## src/rtl/ins_fetch.sv

```systemverilog
// Instruction fetch stage: reads one VLIW word as a burst of narrow memory beats,
// assembles it and hands it to the decoder, which supplies the next fetch address.
module ins_fetch #(
    parameter int              INS_W    = 1024,
    parameter int              MEM_W    = 32,
    parameter int              PC_W     = 16,
    parameter logic [PC_W-1:0] RESET_PC = '0
) (
    input  logic                               clk_i,
    input  logic                               rst_i,
    output logic                               mem_rd_en_o,
    output logic [PC_W+$clog2(INS_W/MEM_W)-1:0] mem_addr_o,
    input  logic [MEM_W-1:0]                   mem_rdata_i,
    output logic [INS_W-1:0]                   ins_o,
    output logic [PC_W-1:0]                    ins_pc_o,
    output logic                               ins_valid_o,
    input  logic                               ins_ready_i,
    input  logic [PC_W-1:0]                    next_pc_i,
    input  logic                               halt_i,
    output logic                               stopped_o,
    output logic [31:0]                        ins_count_o
);

    localparam int BEATS = INS_W / MEM_W;
    localparam int BW    = $clog2(BEATS);

    typedef enum logic [2:0] {
        IDLE,
        FETCH,
        DRAIN,
        VALID,
        STOP
    } state_e;

    state_e            state_q, state_d;
    logic [PC_W-1:0]   pc_q, pc_d;
    logic [BW-1:0]     beat_q, beat_d;
    logic [INS_W-1:0]  ins_q, ins_d;
    logic [31:0]       count_q, count_d;
    logic              capEn;
    logic [BW-1:0]     capIdx;

    always_ff @(posedge clk_i) begin
        if (rst_i) begin
            state_q <= IDLE;
            pc_q    <= RESET_PC;
            beat_q  <= '0;
            ins_q   <= '0;
            count_q <= '0;
        end else begin
            state_q <= state_d;
            pc_q    <= pc_d;
            beat_q  <= beat_d;
            ins_q   <= ins_d;
            count_q <= count_d;
        end
    end

    always_comb begin
        state_d = state_q;
        pc_d    = pc_q;
        beat_d  = beat_q;
        count_d = count_q;
        case (state_q)
            IDLE: begin
                beat_d  = '0;
                state_d = FETCH;
            end
            FETCH: begin
                if (beat_q == BW'(BEATS - 1)) begin
                    beat_d  = '0;
                    state_d = DRAIN;
                end else begin
                    beat_d = beat_q + BW'(1);
                end
            end
            DRAIN: begin
                state_d = VALID;
            end
            VALID: begin
                if (ins_ready_i) begin
                    count_d = count_q + 32'd1;
                    if (halt_i) begin
                        state_d = STOP;
                    end else begin
                        pc_d    = next_pc_i;
                        beat_d  = '0;
                        state_d = FETCH;
                    end
                end
            end
            STOP: begin
                state_d = STOP;
            end
            default: begin
                state_d = IDLE;
            end
        endcase
    end

    // Read data lags the strobe by one cycle, so each beat lands one cycle after it was
    // addressed; the final beat is captured in DRAIN.
    always_comb begin
        capEn  = ((state_q == FETCH) && (beat_q != '0)) || (state_q == DRAIN);
        capIdx = (state_q == DRAIN) ? BW'(BEATS - 1) : (beat_q - BW'(1));
        ins_d  = ins_q;
        if (capEn) begin
            ins_d[int'(capIdx) * MEM_W +: MEM_W] = mem_rdata_i;
        end
    end

    assign mem_rd_en_o = (state_q == FETCH);
    assign mem_addr_o  = (state_q == FETCH) ? {pc_q, beat_q} : '0;
    assign ins_o       = ins_q;
    assign ins_pc_o    = pc_q;
    assign ins_valid_o = (state_q == VALID);
    assign stopped_o   = (state_q == STOP);
    assign ins_count_o = count_q;

endmodule

```

## config.mk

```make
export PLATFORM = asap7
export DESIGN_NAME = ins_fetch
export DESIGN_NICKNAME = d
export VERILOG_FILES = /design/src/rtl/ins_fetch.sv
export SDC_FILE = /design/constraint.sdc
export NUM_CORES = 2
export LEC_CHECK = 0
export BUFFER_PORTS_ARGS = -buffer_cell BUFx4_ASAP7_75t_R
export CAP_MARGIN = 10
export CORE_ASPECT_RATIO = 0.5
export CORE_MARGIN = 1.5
export CORE_UTILIZATION = 45
export CORNER = TC
export CTS_CLUSTER_DIAMETER = 40
export DETAILED_ROUTE_END_ITERATION = 6
export PLACE_DENSITY = 0.72
export SLEW_MARGIN = 10
export SYNTH_ARGS = -nofsm -noshare
export SYNTH_HDL_FRONTEND = slang
export SYNTH_SLANG_ARGS = --single-unit
```

## constraint.sdc

```tcl
# times in ps, capacitances in fF
create_clock -name clk_i -period 415 [get_ports clk_i]
set_input_delay 20.75 -clock clk_i [delete_from_list [all_inputs] [get_ports clk_i]]
set_output_delay 20.75 -clock clk_i [all_outputs]
set_load 1 [all_outputs]
```

==> summary.md <==
| Metric | Value |
|---|---|
| Max VDD drop | 6770 uV |
| CP endpoint kind | register |
| Synthesis-to-finish area growth | 21.4% |
| Max Slew Vio Count | 42 |
| # diodes | 0 |
| M3 wire len | 12,100 um |
| Post-DRT Antenna Nets | 0 |
| Vias in the first global route | 47,762 |
| Clock sink total | 1,080 |
| Crit path required time | 490 ps |
| Unrepaired setup endpoints after global routing | no |
| Detailed Route WL | 24,600 um |
| Slew @ Worst Pin | 349 ps |
| Die area | 1730 um2 |
| Worst-skew pair later-pin latency | 93 ps |
| Vias per Instance | 8.29 |
| Routed wl M4 | 3380 um |
| Leak | 948 nW |
| Mapped Area | 664 um2 |
| Hold Path Class | in2reg |
| Nets | 6,353 |
| Setup Skew | 10.7 ps |
| Max Buffers Root-to-Sink | 3 |
| Tmin final | 400 ps |
| Final hold vios | 0 |
| Total Neg Setup Slack | 0 ps |
| Syn_nets | 5,368 |
| Initial DRT Pass Iterations | 6 |
| Total grt overflow | 0 |
| Synthesis Warnings | 1 |
| Row count | 100 |
| CP Class | reg2reg |
| Post-place setup slack | 9.75 ps |
| Inserted Clock Buffers | 51 |
| Relative slew slack | -0.0901 |
| Synthesized area per cell | 0.125 um2 |
| Vias | 55,048 |
| Drc violations | 0 |
| Max Cap Violations | 0 |
| CP Max Fanout | 71 |
| Iteration-0 DRC Markers | 1,440 |
| Clock Pin Slew Worst Setup and Hold Paths | 18 ps |
| Routability cong. | 0.608 |
| Final critical-path share of the clock period | 0.963 |
| CTS tree | done |
| Dpl hpwl | 17,900 um |
| Initial core utilization | 0.453 |
| Max frequency | 2500 MHz |
| Number of post-CTS setup repair buffers | 0 |
| IO Count | 1,148 |
| M2 Routed Length | 7500 um |
| Root buffer cell | BUFx16f |
| Setup ws final | 15.3 ps |
| Largest net degree at the start of global routing | 131 |
| Seq/Total Area, Yosys | 0.474 |
| Status | finished, violations left |
| CP Launch Type | register |
| Ratio of cells with drive above 1 in the final layout | 0.380 |
| Pwr Density | 7400 nW/um2 |
| Die height | 30.2 um |
| Total global-route track usage | 0.163 |
| Buffers on Ports | 1,147 |
| Cell variety after synth | 36 |
| Core box area | 1470 um2 |
| Post-Syn Instances | 5,316 |
| Finish-stage setup viols | 0 |
| Flops & latches, synth | 1,080 |
| Die width | 57.3 um |
| Failing checks | slew limit |
| Worst Path Arrival | 474 ps |
| H-tree depth | 2 |
| First-pass GRT wire length | 33,300 um |
| Post-detailed-route wirelength per cell | 3.71 um |
-- path summary, 6_finish.rpt --
check | start | endpoint | slack [ps] | cells past startpoint
setup / recovery | state_q[2] | ins_o[409] | 15 | 7
hold / removal | mem_rdata_i[1] | ins_o[1] | 15 | 3
setup reg to reg | state_q[2] | ins_o[409] | 15 | 7
hold reg to reg | ins_o[486] | ins_o[486] | 53 | 1
-- through the flow --
step | cells | util | hold WS (ps) | power (mW) | cell area [um2]
finish | 6641 | 0.550 | 14.5 | 5.97 | 807
global route | 6641 | 0.550 | 7.45 | 6.05 | 807
CTS | 6641 | 0.550 | 0.0413 | 5.96 | 807
detailed placement | 6445 | 0.526 | 52.4 | 3.57 | 772
global placement | 6445 | 0.526 | 52.8 | 3.57 | 772
floorplan | 5316 | - | 40.2 | 3.46 | 664
-- layout by cell type, fill, tap and decap left out, drive strengths merged, types with 137 or more instances in the layout --
cell type / count
AND2: 309
DFFHQN: 1080
NAND2: 257
OAI21: 137
OR3: 195
INV: 1101
OA21: 167
NOR2: 268
BUF: 1483
AO21: 368
OA211: 392
AND3: 258
-- synth_stat cells, drive strengths merged --
cell type | n | area (um2)
BUF | 473 | 35.9
AO32 | 86 | 10.0
NOR2 | 268 | 23.4
INV | 1090 | 47.7
OR5 | 12 | 1.40
AOI211 | 25 | 4.37
AO211 | 2 | 0.467
NOR3 | 32 | 5.13
XNOR2 | 15 | 2.41
AND3 | 258 | 22.6
NAND2 | 257 | 22.6
OA211 | 392 | 45.7
OR2 | 15 | 1.31
AND2 | 309 | 27.1
DFFHQN | 1080 | 315
OAI22 | 59 | 8.60
AO221 | 1 | 0.146
OAI21 | 137 | 16.0
AND5 | 6 | 0.875
AOI22 | 1 | 0.146
AOI21 | 11 | 1.28
OR3 | 195 | 17.1
AO33 | 3 | 0.437
AO21 | 368 | 32.2
AND4 | 33 | 3.37
OA21 | 167 | 17.0
OR4 | 21 | 2.14
-- critical path, cell delays in order, from the launching register on --
cell	delay, ps
DFFHQNx2	74
INVx2	29
OR3x2	53
INVx2	14
OA21x2	56
BUFx10	54
AND3x1	37
AO21x1	18
-- cell families after synthesis --
| logic type | share of synthesized area |
|---|---|
| buf+inv | 0.126 |
| flops | 0.474 |
| simple gates | 0.191 |
| xor+xnor | 0.00362 |
| compound gates | 0.205 |
-- layer usage --
metal / part of all wire / global-route usage / vias up
M1: - / - / 18952
M2: 0.30 / 0.328 / 29543
M3: 0.49 / 0.349 / 5220
M4: 0.14 / 0.0623 / 1327
M5: 0.066 / 0.0519 / 6
M6: 0.00041 / 0 / 0
M7: 0 / 0 / -
-- cell type report --
cell class	instances	area, um2
well taps	302	8.81
clock inverters	13	1.84
flip-flops and latches	1080	315
clock buffers	78	25.6
fillers	7311	660
repair buffers	1405	142
multi-input cells	2673	266
inverters	1090	47.8
-- sequential cells by signal, summed over array words and instances (netlist names) --
register     cells
ins_pc_o        16
ins_count_o     32
state_q          3
ins_o         1024
beat_q           5
-- power breakdown --
group	switching [mW]	internal, mW	leakage, nW
sequential	0.00849	3.10	236
clock	1.11	1.39	42.7
combinational	0.251	0.116	669
-- timing repair --
item	CTS	global route
endpoints found under the hold margin	211	0
resized for setup	1	1
endpoints found under the setup margin	14	9
hold buffers	105	0
Power figures use the tool's default switching activity.
